--- src/rtl/pipe_pkg.sv ---
// Shared definitions for the elastic pipeline stage registers: occupancy
// state, default widths and the control-field layout used by stage instances.
package pipe_pkg;

  // Occupancy of the two-entry elastic buffer.
  typedef enum logic [1:0] {
    EMPTY = 2'd0,
    ONE   = 2'd1,
    FULL  = 2'd2
  } stateT;

  // Default widths of payload, control field and event counters.
  localparam int DEFAULT_DATA_W = 64;
  localparam int DEFAULT_CTRL_W = 16;
  localparam int DEFAULT_STAT_W = 16;

  // Control-field layout; an all-zero control word has no side effect.
  localparam int CTRL_ALU_OP_LSB   = 0;
  localparam int CTRL_ALU_OP_W     = 4;
  localparam int CTRL_MEM_READ     = 4;
  localparam int CTRL_MEM_WRITE    = 5;
  localparam int CTRL_WRITE_EN     = 6;
  localparam int CTRL_USES_RS      = 7;
  localparam int CTRL_USES_RT      = 8;
  localparam int CTRL_WRITE_REG_LSB = 9;
  localparam int CTRL_WRITE_REG_W  = 5;

endpackage

--- src/rtl/pipe_sat_counter.sv ---
// Saturating event counter: counts qualifying cycles, sticks at all-ones,
// and is cleared only by reset.
module pipe_sat_counter #(
  parameter int STAT_W = 16
) (
  input  logic              CLOCK,
  input  logic              RESET,
  input  logic              INC,
  output logic [STAT_W-1:0] COUNT
);

  logic atMax;

  assign atMax = (COUNT == {STAT_W{1'b1}});

  // Count one per qualifying cycle, holding once the maximum is reached.
  always_ff @(posedge CLOCK or negedge RESET) begin
    if (!RESET) begin
      COUNT <= '0;
    end else if (INC && !atMax) begin
      COUNT <= COUNT + STAT_W'(1);
    end
  end

endmodule

--- src/rtl/pipe_stage_skid.sv ---
// Elastic pipeline stage register: head + skid buffer with valid/ready on
// both sides, hazard STALL/FLUSH control and saturating debug counters.
// IN_READY depends only on registered occupancy, so backpressure never forms
// a combinational path from downstream back upstream.
module pipe_stage_skid
  import pipe_pkg::*;
#(
  parameter int DATA_W = DEFAULT_DATA_W,
  parameter int CTRL_W = DEFAULT_CTRL_W,
  parameter int STAT_W = DEFAULT_STAT_W
) (
  input  logic              CLOCK,
  input  logic              RESET,
  input  logic              FLUSH,
  input  logic              STALL,
  input  logic              IN_VALID,
  output logic              IN_READY,
  input  logic [DATA_W-1:0] IN_DATA,
  input  logic [CTRL_W-1:0] IN_CTRL,
  output logic              OUT_VALID,
  input  logic              OUT_READY,
  output logic [DATA_W-1:0] OUT_DATA,
  output logic [CTRL_W-1:0] OUT_CTRL,
  output logic [STAT_W-1:0] STALL_COUNT,
  output logic [STAT_W-1:0] FLUSH_COUNT,
  output logic [STAT_W-1:0] BUBBLE_COUNT
);

  stateT             state;
  stateT             stateNext;
  logic [DATA_W-1:0] headData;
  logic [DATA_W-1:0] headDataNext;
  logic [CTRL_W-1:0] headCtrl;
  logic [CTRL_W-1:0] headCtrlNext;
  logic [DATA_W-1:0] skidData;
  logic [DATA_W-1:0] skidDataNext;
  logic [CTRL_W-1:0] skidCtrl;
  logic [CTRL_W-1:0] skidCtrlNext;
  logic              outValid;
  logic              inReady;
  logic              push;
  logic              pop;
  logic              stallEvent;
  logic              flushEvent;
  logic              bubbleEvent;

  assign outValid = (state != EMPTY);
  assign inReady  = (state != FULL);
  assign push     = IN_VALID & inReady;
  assign pop      = outValid & OUT_READY & ~STALL;

  assign OUT_VALID = outValid;
  assign IN_READY  = inReady;
  assign OUT_DATA  = outValid ? headData : '0;
  assign OUT_CTRL  = outValid ? headCtrl : '0;

  // Occupancy register; reset leaves the stage empty and ready.
  always_ff @(posedge CLOCK or negedge RESET) begin
    if (!RESET) begin
      state <= EMPTY;
    end else begin
      state <= stateNext;
    end
  end

  // Head and skid storage; vacated slots are always written back to zero.
  always_ff @(posedge CLOCK or negedge RESET) begin
    if (!RESET) begin
      headData <= '0;
      headCtrl <= '0;
      skidData <= '0;
      skidCtrl <= '0;
    end else begin
      headData <= headDataNext;
      headCtrl <= headCtrlNext;
      skidData <= skidDataNext;
      skidCtrl <= skidCtrlNext;
    end
  end

  // Next occupancy and slot contents; FLUSH overrides push, pop and STALL.
  always_comb begin
    stateNext    = state;
    headDataNext = headData;
    headCtrlNext = headCtrl;
    skidDataNext = skidData;
    skidCtrlNext = skidCtrl;
    if (FLUSH) begin
      stateNext    = EMPTY;
      headDataNext = '0;
      headCtrlNext = '0;
      skidDataNext = '0;
      skidCtrlNext = '0;
    end else begin
      case (state)
        EMPTY: begin
          if (push) begin
            stateNext    = ONE;
            headDataNext = IN_DATA;
            headCtrlNext = IN_CTRL;
          end
        end
        ONE: begin
          if (push && pop) begin
            headDataNext = IN_DATA;
            headCtrlNext = IN_CTRL;
          end else if (push) begin
            stateNext    = FULL;
            skidDataNext = IN_DATA;
            skidCtrlNext = IN_CTRL;
          end else if (pop) begin
            stateNext    = EMPTY;
            headDataNext = '0;
            headCtrlNext = '0;
          end
        end
        FULL: begin
          if (pop) begin
            stateNext    = ONE;
            headDataNext = skidData;
            headCtrlNext = skidCtrl;
            skidDataNext = '0;
            skidCtrlNext = '0;
          end
        end
        default: begin
          stateNext    = EMPTY;
          headDataNext = '0;
          headCtrlNext = '0;
          skidDataNext = '0;
          skidCtrlNext = '0;
        end
      endcase
    end
  end

  assign stallEvent  = STALL & outValid;
  assign flushEvent  = FLUSH & outValid;
  assign bubbleEvent = ~outValid & OUT_READY & ~STALL;

  pipe_sat_counter #(.STAT_W(STAT_W)) stallCounter (
    .CLOCK (CLOCK),
    .RESET (RESET),
    .INC   (stallEvent),
    .COUNT (STALL_COUNT)
  );

  pipe_sat_counter #(.STAT_W(STAT_W)) flushCounter (
    .CLOCK (CLOCK),
    .RESET (RESET),
    .INC   (flushEvent),
    .COUNT (FLUSH_COUNT)
  );

  pipe_sat_counter #(.STAT_W(STAT_W)) bubbleCounter (
    .CLOCK (CLOCK),
    .RESET (RESET),
    .INC   (bubbleEvent),
    .COUNT (BUBBLE_COUNT)
  );

endmodule

--- config.mk ---
export PLATFORM = ihp-sg13g2
export DESIGN_NAME = pipe_stage_skid
export DESIGN_NICKNAME = d
export VERILOG_FILES = /design/src/rtl/pipe_pkg.sv /design/src/rtl/pipe_sat_counter.sv /design/src/rtl/pipe_stage_skid.sv
export SDC_FILE = /design/constraint.sdc
export NUM_CORES = 1
export LEC_CHECK = 0
export ABC_AREA = 1
export BUFFER_PORTS_ARGS = -buffer_cell sg13g2_buf_1
export CELL_PAD_IN_SITES_DETAIL_PLACEMENT = 2
export CELL_PAD_IN_SITES_GLOBAL_PLACEMENT = 2
export CORE_MARGIN = 24
export CORE_UTILIZATION = 31
export CTS_BUF_LIST = sg13g2_buf_4
export DETAILED_ROUTE_END_ITERATION = 8
export PLACE_DENSITY = 0.82
export SLEW_MARGIN = 20
export SYNTH_ARGS = -nofsm -noshare
export SYNTH_HDL_FRONTEND = slang
export SYNTH_SLANG_ARGS = --single-unit
--- constraint.sdc ---
create_clock -name CLOCK -period 5.22 [get_ports CLOCK]
set_clock_uncertainty 0.2 [all_clocks]
set_input_delay 1.044 -clock CLOCK [delete_from_list [all_inputs] [get_ports CLOCK]]
set_output_delay 1.044 -clock CLOCK [all_outputs]
set_load 0.02 [all_outputs]
==> results_dict.tcl, run 1 <==
set metrics [dict create \
    internal-power_mw 3.68 \
    antenna_found_initial 0 \
    dp_cells 1507 \
    p_sw_mw 1.66 \
    synth_top_area_share_pct 53.9 \
    cts_setup_buffers 0 \
    hold_viol_final 0 \
    grt_pass1_wl_mm 78.2 \
    hpwlAfterDp_mm 40.5 \
    max_slew_margin_pct 81.4 \
    drv_fanout 0 \
    routedWlPerCell_um 31.8 \
    route.layer.metal2.wl_mm 27.0 \
    well_tap_count 0 \
    hold_slack_ns 0.104 \
    ys_top_cells_by_area "dfrbpq_1 (54%), nor2b_1 (8.1%), nand3_1 (6.7%), a22oi_1 (4.5%), a21oi_1 (4.4%)" \
    overflow 0 \
    route.detailed.drc 0 \
    ant_nets 0 \
    final_util_pct 36.0 \
    cp-start-kind "flip-flop" \
    synth_area_leader_cell "dfrbpq_1" \
    area_growth_pct 14.9 \
    fin_crit_sh_pct 60.2 \
    ys_ff_latch 210 \
    grt_pass1_vias 10500 \
    hp-class "flip-flop to flip-flop" \
    setup_tns_ns 0 \
    layout.nets 1644 \
    crit_path_end_kind "output port" \
    combPwrFrac_pct 28.7 \
    cp_slowest_stage_delay_ns 0.39 \
    p_clk_share_pct 15.2 \
    dr.pass1.iters 4 \
    crit_type "flip-flop to output port" \
    fp.dieH_um 296 \
    drv_slew 0 \
    p_total_mw 5.34 \
    synth_area_per_cell_um2 15.5 \
    critPathArrivalTime_ns 1.90 \
    startpoint "state[1]" \
    boundaryPins 216 \
    ctsRootBufferMaster "buf_4" \
    cts.clk_slew.worst_paths_ns 0.04 \
    drtIter0Drc 379 \
    via_count 9461 \
    clk_path_buf_depth 3 \
    syn-num-nets 1318 \
    yosysSeqAreaShare_pct 53.9 \
    start_util_pct 31.3 \
    cp.required_ns 3.98 \
    dp_slack_ns 2.03 \
    cts_buffers 49 \
    seqPwrFrac_pct 56.1 \
    metal3_length_mm 22.9 \
    placed_area_um2 21000 \
    stdcell_count 1586 \
    min_from "skidData[14]" \
    setup_violations 0 \
    syn_area_um2 19100 \
    crit_chain "nor2_1, buf_1, buf_1, buf_1, nor2b_1, buf_1" \
    n_fill_cell 4266 \
    grt_usage_pct 7.49 \
    cts_hold_buf 0 \
    gp_congestion 0.553 \
    cts.sinks 210 \
    crit_family "buffers and inverters" \
    cp_num_buf_inv 4 \
    cpMostUsedCell "buf_1" \
    fin_crit_ns 3.14 \
    vias_per_cell 5.97 \
    status "complete, no violations" \
    cts_tree "done" \
    syn_inst 1232 \
    design.die.area_um2 87700 \
    portBuffers 215 \
    fp.dieW_um 296 \
    power_leakage_nw 2470 \
    drt-total-wl_mm 50.5 \
    max_freq_ghz 0.318 \
    insertion_delay_ns 0.39 \
    r2r-start "stallCounter.COUNT[0]" \
    wl_metal4_um 644 \
    grt_max_degree 9 \
    rows 65 \
    cts.htree.levels 3 \
    switching_share_pct 31.0 \
    slowest_stage "nor2_1" \
    max_cap_violations 0 \
    core_um2 61000 \
    tightest_slew_ns 0.467 \
    diodes 0 \
    drive_gt1_share_pct 4.85 \
    fin_area_um2 21900 \
    peakVddDrop_uv 2510 \
    post_cts_resized 0 \
    synthDistinctLibCells 22 \
    top_layer "Metal5" \
    powerDensity_nw_per_um2 243 \
    yosys_warnings 1 \
    grt_setup_unrepaired "no" \
    path_max_fanout 8 \
    setup_slack_ns 2.08 \
]
## sequential cells by signal, indices dropped and copies added (netlist names)
| name | flops |
|---|---|
| state | 2 |
| skidCtrl | 16 |
| headCtrl | 16 |
| bubbleCounter.COUNT | 16 |
| flushCounter.COUNT | 16 |
| stallCounter.COUNT | 16 |
| skidData | 64 |
| headData | 64 |
## area by class of cell
cell class | instances | area, um2 | share of cell area (%)
sequential | 210 | 10300 | 46.9
multi-input combinational | 816 | 7440 | 33.9
timing repair buffer | 373 | 2710 | 12.4
clock buffer | 49 | 711 | 3.24
inverter | 108 | 588 | 2.68
clock inverter | 30 | 194 | 0.885
## layer usage
| metal | vias to the layer above | track usage [%] |
|---|---|---|
| Metal5 | - | 0 |
| Metal4 | 4 | 0.266 |
| Metal3 | 95 | 12.0 |
| Metal2 | 4449 | 18.3 |
| Metal1 | 4913 | - |
## cell families after synthesis
group / synth area share (%)
AO/OA/AOI/OAI: 13.0
XOR/XNOR: 2.43
buffers and inverters: 7.14
flip-flops: 53.9
AND/OR/NAND/NOR: 23.5
## synth_stat cells
cell / instances
nor3_2: 3
a21oi_1: 92
nand4_1: 4
nand2_1: 88
nor2b_1: 170
buf_2: 5
a22oi_1: 80
buf_1: 88
inv_1: 108
nand2b_1: 1
nor2b_2: 6
nand3b_1: 3
buf_4: 3
xor2_1: 13
buf_8: 2
dfrbpq_1: 210
nand3_1: 141
xnor2_1: 19
nor2_1: 105
nor2_2: 1
nand2_2: 4
o21ai_1: 86
## layout by cell type, fill, tap and decap left out, types with 4 or more instances in the layout
master,synthesis,final
a21oi_1,92,92
a22oi_1,80,80
buf_1,88,372
buf_4,3,49
dfrbpq_1,210,210
inv_1,108,125
inv_2,0,11
nand2_1,88,88
nand2_2,4,4
nand3_1,141,141
nand4_1,4,4
nor2_1,105,105
nor2b_1,170,170
nor2b_2,6,6
o21ai_1,86,86
xnor2_1,19,19
xor2_1,13,13
## worst min-delay path, delay by kind of cell, from the launching register on
kind / cells / cell delay (ns)
flip-flops: 1 / 0.18
AO/OA/AOI/OAI: 1 / 0.05
buffers and inverters: 1 / 0.03
## power by group through the flow
stage | logic [mW] | clock network [mW] | registers [mW]
after floorplan | 0.982 | 0 | 2.97
after global placement | 1.48 | 0 | 3.02
after detailed placement | 1.56 | 0 | 3.02
after CTS | 1.56 | 0.822 | 3.00
after global routing | 1.72 | 0.895 | 3.03
final | 1.53 | 0.810 | 2.99
## path summary, 6_finish.rpt
| check | to | depth (start not counted) | slack, ns |
|---|---|---|---|
| hold / removal | skidData[14] | 2 | 0.10 |
| hold reg to reg | skidData[14] | 2 | 0.10 |
| max in group asynchronous | headData[7] | 5 | 3.03 |
| setup reg to reg | stallCounter.COUNT[13] | 16 | 2.55 |
| min in group asynchronous | skidData[33] | 1 | 0.82 |
| setup / recovery | OUT_DATA[50] | 6 | 2.08 |
(Power assumes the default switching activity.)
==> run 2: changes to the inputs <==
--- a/config.mk
+++ b/config.mk
@@ -13,7 +13,7 @@
 export CORE_UTILIZATION = 31
 export CTS_BUF_LIST = sg13g2_buf_4
 export DETAILED_ROUTE_END_ITERATION = 8
-export PLACE_DENSITY = 0.82
+export PLACE_DENSITY = 0.85
 export SLEW_MARGIN = 20
 export SYNTH_ARGS = -nofsm -noshare
 export SYNTH_HDL_FRONTEND = slang
==> constraint.sdc (replaced) <==
create_clock -name CLOCK -period 2.6 [get_ports CLOCK]
set_clock_uncertainty 0.2 [all_clocks]
set_input_delay 0.52 -clock CLOCK [delete_from_list [all_inputs] [get_ports CLOCK]]
set_output_delay 0.52 -clock CLOCK [all_outputs]
set_load 0.02 [all_outputs]
==> results_dict.tcl, run 2 (synthesis gave the netlist of run 1 again) <==
set metrics [dict create \
    grt_setup_unrepaired "no" \
    dr.pass1.iters 5 \
    well_tap_count 0 \
    p_total_mw 10.9 \
    tightest_slew_ns 0.447 \
    design.die.area_um2 87700 \
    layout_commonest_cell "buf_1" \
    core_um2 61000 \
    insertion_delay_ns 0.37 \
    cp-start-kind "flip-flop" \
    portBuffers 215 \
    drv_slew 0 \
    grt_usage_pct 7.46 \
    peakVddDrop_uv 8020 \
    vias_per_cell 5.86 \
    grt_pass1_wl_mm 77.5 \
    crit_path_end_kind "output port" \
    drt-total-wl_mm 51.2 \
    metal2_usage_pct 17.7 \
    p_sw_mw 3.32 \
    clk_path_buf_depth 3 \
    cts_tree "done" \
    max_cap_violations 0 \
    layout.nets 1682 \
    critPathArrivalTime_ns 1.61 \
    fp.dieW_um 296 \
    setup_tns_ns 0 \
    cts_buffers 51 \
    start_util_pct 31.3 \
    final_cell_mix "buf_1 (396), dfrbpq_1 (210), nor2b_1 (170), nand3_1 (141), inv_1 (124)" \
    post_cts_resized 0 \
    routedWlPerCell_um 31.5 \
    area_growth_pct 16.9 \
    grt-busiest-layer "Metal2" \
    crit_type "flip-flop to output port" \
    hp-class "flip-flop to flip-flop" \
    diodes 0 \
    cts.htree.levels 3 \
    seqPwrFrac_pct 54.9 \
    setup_violations 0 \
    ant_nets 0 \
    boundaryPins 216 \
    max_freq_ghz 0.428 \
    p_clk_share_pct 15.7 \
    cts.sinks 210 \
    path_max_fanout 8 \
    fin_crit_ns 2.33 \
    grt_pass1_vias 10700 \
    power_leakage_nw 2450 \
    switching_share_pct 30.5 \
    internal-power_mw 7.55 \
    grt.metal3_usage_pct 12.6 \
    cts.clk_slew.worst_paths_ns 0.05 \
    max_slew_margin_pct 82.2 \
    drv_fanout 0 \
    grt_max_degree 9 \
    route.detailed.drc 0 \
    gp_congestion 0.554 \
    drtIter0Drc 402 \
    fp.dieH_um 296 \
    rows 65 \
    antenna_found_initial 0 \
    grt.metal4_usage_pct 0 \
    hpwlAfterDp_mm 41.3 \
    via_count 9503 \
    reg.largest.list "headData: 64 flops, skidData: 64 flops" \
    ctsRootBufferMaster "buf_4" \
    hold_viol_final 0 \
    combPwrFrac_pct 29.5 \
    drive_gt1_share_pct 5.61 \
    fin_crit_sh_pct 89.8 \
    cp.required_ns 1.88 \
    status "complete, no violations" \
    overflow 0 \
    powerDensity_nw_per_um2 487 \
]
## run 2: changes by cell type in the layout (fill, tap and decap cells not counted), sizes merged
cell  before  now
buf      422  466
inv      138  131
## run 2: timing repair
action,CTS,global route
setup buffers,0,2
setup endpoints to repair,0,8
hold buffers,0,0
## run 2: area by class of cell
class	instances	area (um2)
Fill cell	4281	38700
Clock buffer	57	827
Sequential cell	210	10300
Multi-Input combinational cell	816	7440
Timing Repair Buffer	409	3030
Clock inverter	23	145
Inverter	108	588
## run 2: worst paths after layout
check | start | endpoint | slack, ns | cells after the start
min in group asynchronous | RESET | headData[45] | 0.48 | 2
max | state[1] | OUT_DATA[30] | 0.27 | 5
max reg2reg | stallCounter.COUNT[0] | stallCounter.COUNT[4] | 0.27 | 15
max in group asynchronous | RESET | skidCtrl[14] | 1.20 | 4
min reg2reg | skidData[33] | skidData[33] | 0.10 | 2
min | skidData[33] | skidData[33] | 0.10 | 2
## run 2: through the flow
step                      utilization (%)  worst slack, ns  hold WS [ns]  std cells  cell area [um2]
after floorplan                         -            0.634        0.0782       1232            19100
after global placement               35.0            0.285        0.0883       1541            21300
after detailed placement             35.0            0.223        0.0905       1541            21300
after CTS                            36.6            0.158         0.105       1621            22300
after global routing                 36.6          0.00400         0.118       1623            22300
final                                36.6            0.265         0.104       1623            22300
## run 2: layer usage
metal	wire [um]	up-vias
Metal1	-	4996
Metal5	0	-
Metal3	23900	65
Metal4	353	0
Metal2	26900	4442
## run 2: critical path: stages, from the launching register on
cell      delay [ns]
dfrbpq_1        0.24
nor2_1          0.31
buf_1           0.27
buf_1           0.22
nor2b_1         0.07
buf_1           0.13
## run 2: power by group through the flow
stage / clock network (mW) / logic [mW] / registers (mW)
after global routing: 1.89 / 3.59 / 6.05
after CTS: 1.74 / 3.28 / 5.99
after global placement: 0 / 3.11 / 6.01
after detailed placement: 0 / 3.25 / 6.03
after floorplan: 0 / 1.97 / 5.95
final: 1.70 / 3.21 / 5.97
==> run 3: changes to the inputs <==
--- a/config.mk
+++ b/config.mk
@@ -5,15 +5,15 @@
 export SDC_FILE = /design/constraint.sdc
 export NUM_CORES = 1
 export LEC_CHECK = 0
-export ABC_AREA = 1
 export BUFFER_PORTS_ARGS = -buffer_cell sg13g2_buf_1
+export CAP_MARGIN = 20
 export CELL_PAD_IN_SITES_DETAIL_PLACEMENT = 2
 export CELL_PAD_IN_SITES_GLOBAL_PLACEMENT = 2
 export CORE_MARGIN = 24
 export CORE_UTILIZATION = 31
 export CTS_BUF_LIST = sg13g2_buf_4
 export DETAILED_ROUTE_END_ITERATION = 8
-export PLACE_DENSITY = 0.85
+export PLACE_DENSITY = 0.81
 export SLEW_MARGIN = 20
 export SYNTH_ARGS = -nofsm -noshare
 export SYNTH_HDL_FRONTEND = slang
==> results_dict.tcl, run 3 <==
set metrics [dict create \
    design.die.area_um2 88400 \
    hold_slack_ns 0.0928 \
    drv_slew 0 \
    cp.required_ns 1.88 \
    final_util_pct 36.3 \
    max_freq_ghz 0.430 \
    setup_slack_ns 0.274 \
    portBuffers 215 \
    fin_crit_sh_pct 89.5 \
    register_area_um2 10300 \
    layout.nets 1473 \
    start_util_pct 31.5 \
    setup_violations 0 \
    route.layer.metal2.wl_mm 26.6 \
    grt_pass1_wl_mm 73.4 \
    critPathArrivalTime_ns 1.61 \
    cts.clk_slew.worst_paths_ns 0.04 \
    grt_pass1_vias 9673 \
    fp.dieW_um 297 \
    multi_input_area_um2 8180 \
    post_cts_resized 0 \
    stdcell_count 1409 \
    ys_ff_latch 210 \
    drv_fanout 0 \
    synth-main-ff-cell "dfrbpq_1" \
    route.detailed.drc 0 \
    ys_top_cells_by_area "dfrbpq_1 (53%), mux2_1 (15%), nand3_1 (4.3%), and2_1 (4.0%), o21ai_1 (4.0%)" \
    tightest_slew_ns 0.567 \
    drt-total-wl_mm 48.5 \
    synth.most_common_cell "dfrbpq_1" \
    cts_setup_buffers 0 \
    synthDistinctLibCells 31 \
    cts_hold_buf 0 \
    syn_inst 1043 \
    cts_tree "done" \
    vias_per_cell 6.01 \
    ant_nets 0 \
    yosysSeqAreaShare_pct 53.4 \
    wl_metal4_um 232 \
    fin_crit_ns 2.33 \
    via_count 8470 \
    synth_top_area_share_pct 53.4 \
    peakVddDrop_uv 4490 \
    ctsRootBufferMaster "buf_4" \
    power_leakage_nw 2500 \
    hp-class "flip-flop to flip-flop" \
    powerDensity_nw_per_um2 341 \
    routedWlPerCell_um 34.5 \
    cts.htree.levels 3 \
    setup_tns_ns 0 \
    overflow 0 \
    boundaryPins 216 \
    well_tap_count 0 \
    grt_setup_unrepaired "no" \
    layout_commonest_cell "buf_1" \
    hold_viol_final 0 \
    clk_path_buf_depth 3 \
    max_cap_violations 0 \
    insertion_delay_ns 0.39 \
    synth_area_leader_cell "dfrbpq_1" \
    core_um2 61200 \
    dp_slack_ns 0.477 \
    cp-start-kind "flip-flop" \
    cts_buffers 49 \
    dr.pass1.iters 4 \
    yosys_warnings 1 \
    status "complete, no violations" \
    grt_max_degree 9 \
    gp_congestion 0.529 \
    synth_area_per_cell_um2 18.5 \
    grt_usage_pct 7.14 \
    dp_cells 1336 \
    n_fill_cell 4137 \
    path_max_fanout 8 \
    rows 65 \
    diodes 0 \
    syn-num-nets 1129 \
    hpwlAfterDp_mm 38.9 \
    syn_area_um2 19300 \
    area_growth_pct 15.1 \
    final_cell_mix "buf_1 (356), dfrbpq_1 (210), mux2_1 (163), nand2_1 (97), nor2_1 (97)" \
    drtIter0Drc 344 \
    drive_gt1_share_pct 6.17 \
    max_slew_margin_pct 77.4 \
    metal3_length_mm 21.7 \
    crit_type "flip-flop to output port" \
    reg.largest.list "headData: 64 flops, skidData: 64 flops" \
    crit_path_end_kind "output port" \
    antenna_found_initial 0 \
    cts.sinks 210 \
    synth_commonest_cells "dfrbpq_1 (210), mux2_1 (163), nand2_1 (97), nor2_1 (97), nand3_1 (91)" \
    fp.dieH_um 297 \
]
## run 3: cell count changes after synthesis, moves of 10 or more
cell,delta
nand3_1,-50
a21oi_1,-72
buf_4,+10
nor2b_1,-167
a22oi_1,-80
and2_1,+85
mux2_1,+163
inv_1,-91
nor3_1,+14
buf_1,-43
buf_2,+18
## run 3: report_power, final
part	switching, mW	internal, mW
combinational	0.624	0.422
sequential	0.168	4.78
clock	0.848	0.725
total	1.64	5.92
## run 3: worst paths after layout
check	start	to	slack, ns	cells past startpoint
hold reg to reg	stallCounter.COUNT[7]	stallCounter.COUNT[7]	0.09	1
min in group asynchronous	RESET	skidData[54]	0.28	1
max in group asynchronous	RESET	headData[33]	1.18	4
setup reg to reg	state[1]	headData[49]	0.66	8
hold / removal	stallCounter.COUNT[7]	stallCounter.COUNT[7]	0.09	1
setup / recovery	state[0]	OUT_DATA[27]	0.27	6
## run 3: worst max-delay path, stage by stage, from the launching register on
cell and delay (ns):
dfrbpq_1 0.25, nor2_2 0.11, inv_1 0.20, buf_1 0.23, buf_1 0.19, and2_1 0.12
buf_1 0.12
## run 3: logic make-up (layout without fill, tap and decap cells)
kind of cell | count (synthesis) | after routing | share of synthesized area [%]
multiplexers | 163 | 163 | 15.3
XOR/XNOR | 30 | 30 | 2.26
flip-flops | 210 | 210 | 53.4
AO/OA/AOI/OAI | 111 | 111 | 5.36
AND/OR/NAND/NOR | 431 | 431 | 19.4
buffers and inverters | 98 | 464 | 4.23
## run 3: cell type report
type | count | share of cell area, %
flip-flops and latches | 210 | 46.3
clock inverters | 24 | 0.638
clock buffers | 49 | 3.20
multi-input cells | 735 | 36.8
inverters | 17 | 0.417
repair buffers | 374 | 12.6
## run 3: through the flow
| stage | instance area (um2) | power (mW) |
|---|---|---|
| after global placement | 21300 | 6.02 |
| after CTS | 22200 | 7.63 |
| final | 22200 | 7.57 |
| after detailed placement | 21300 | 6.07 |
| after floorplan | 19300 | 5.61 |
| after global routing | 22200 | 7.89 |
## run 3: routing by layer
metal	share of wire [%]	track usage, %	vias to the layer above
Metal5	0	0	-
Metal4	0.48	0	0
Metal3	45	11.6	44
Metal2	55	17.6	3977
Metal1	-	-	4449
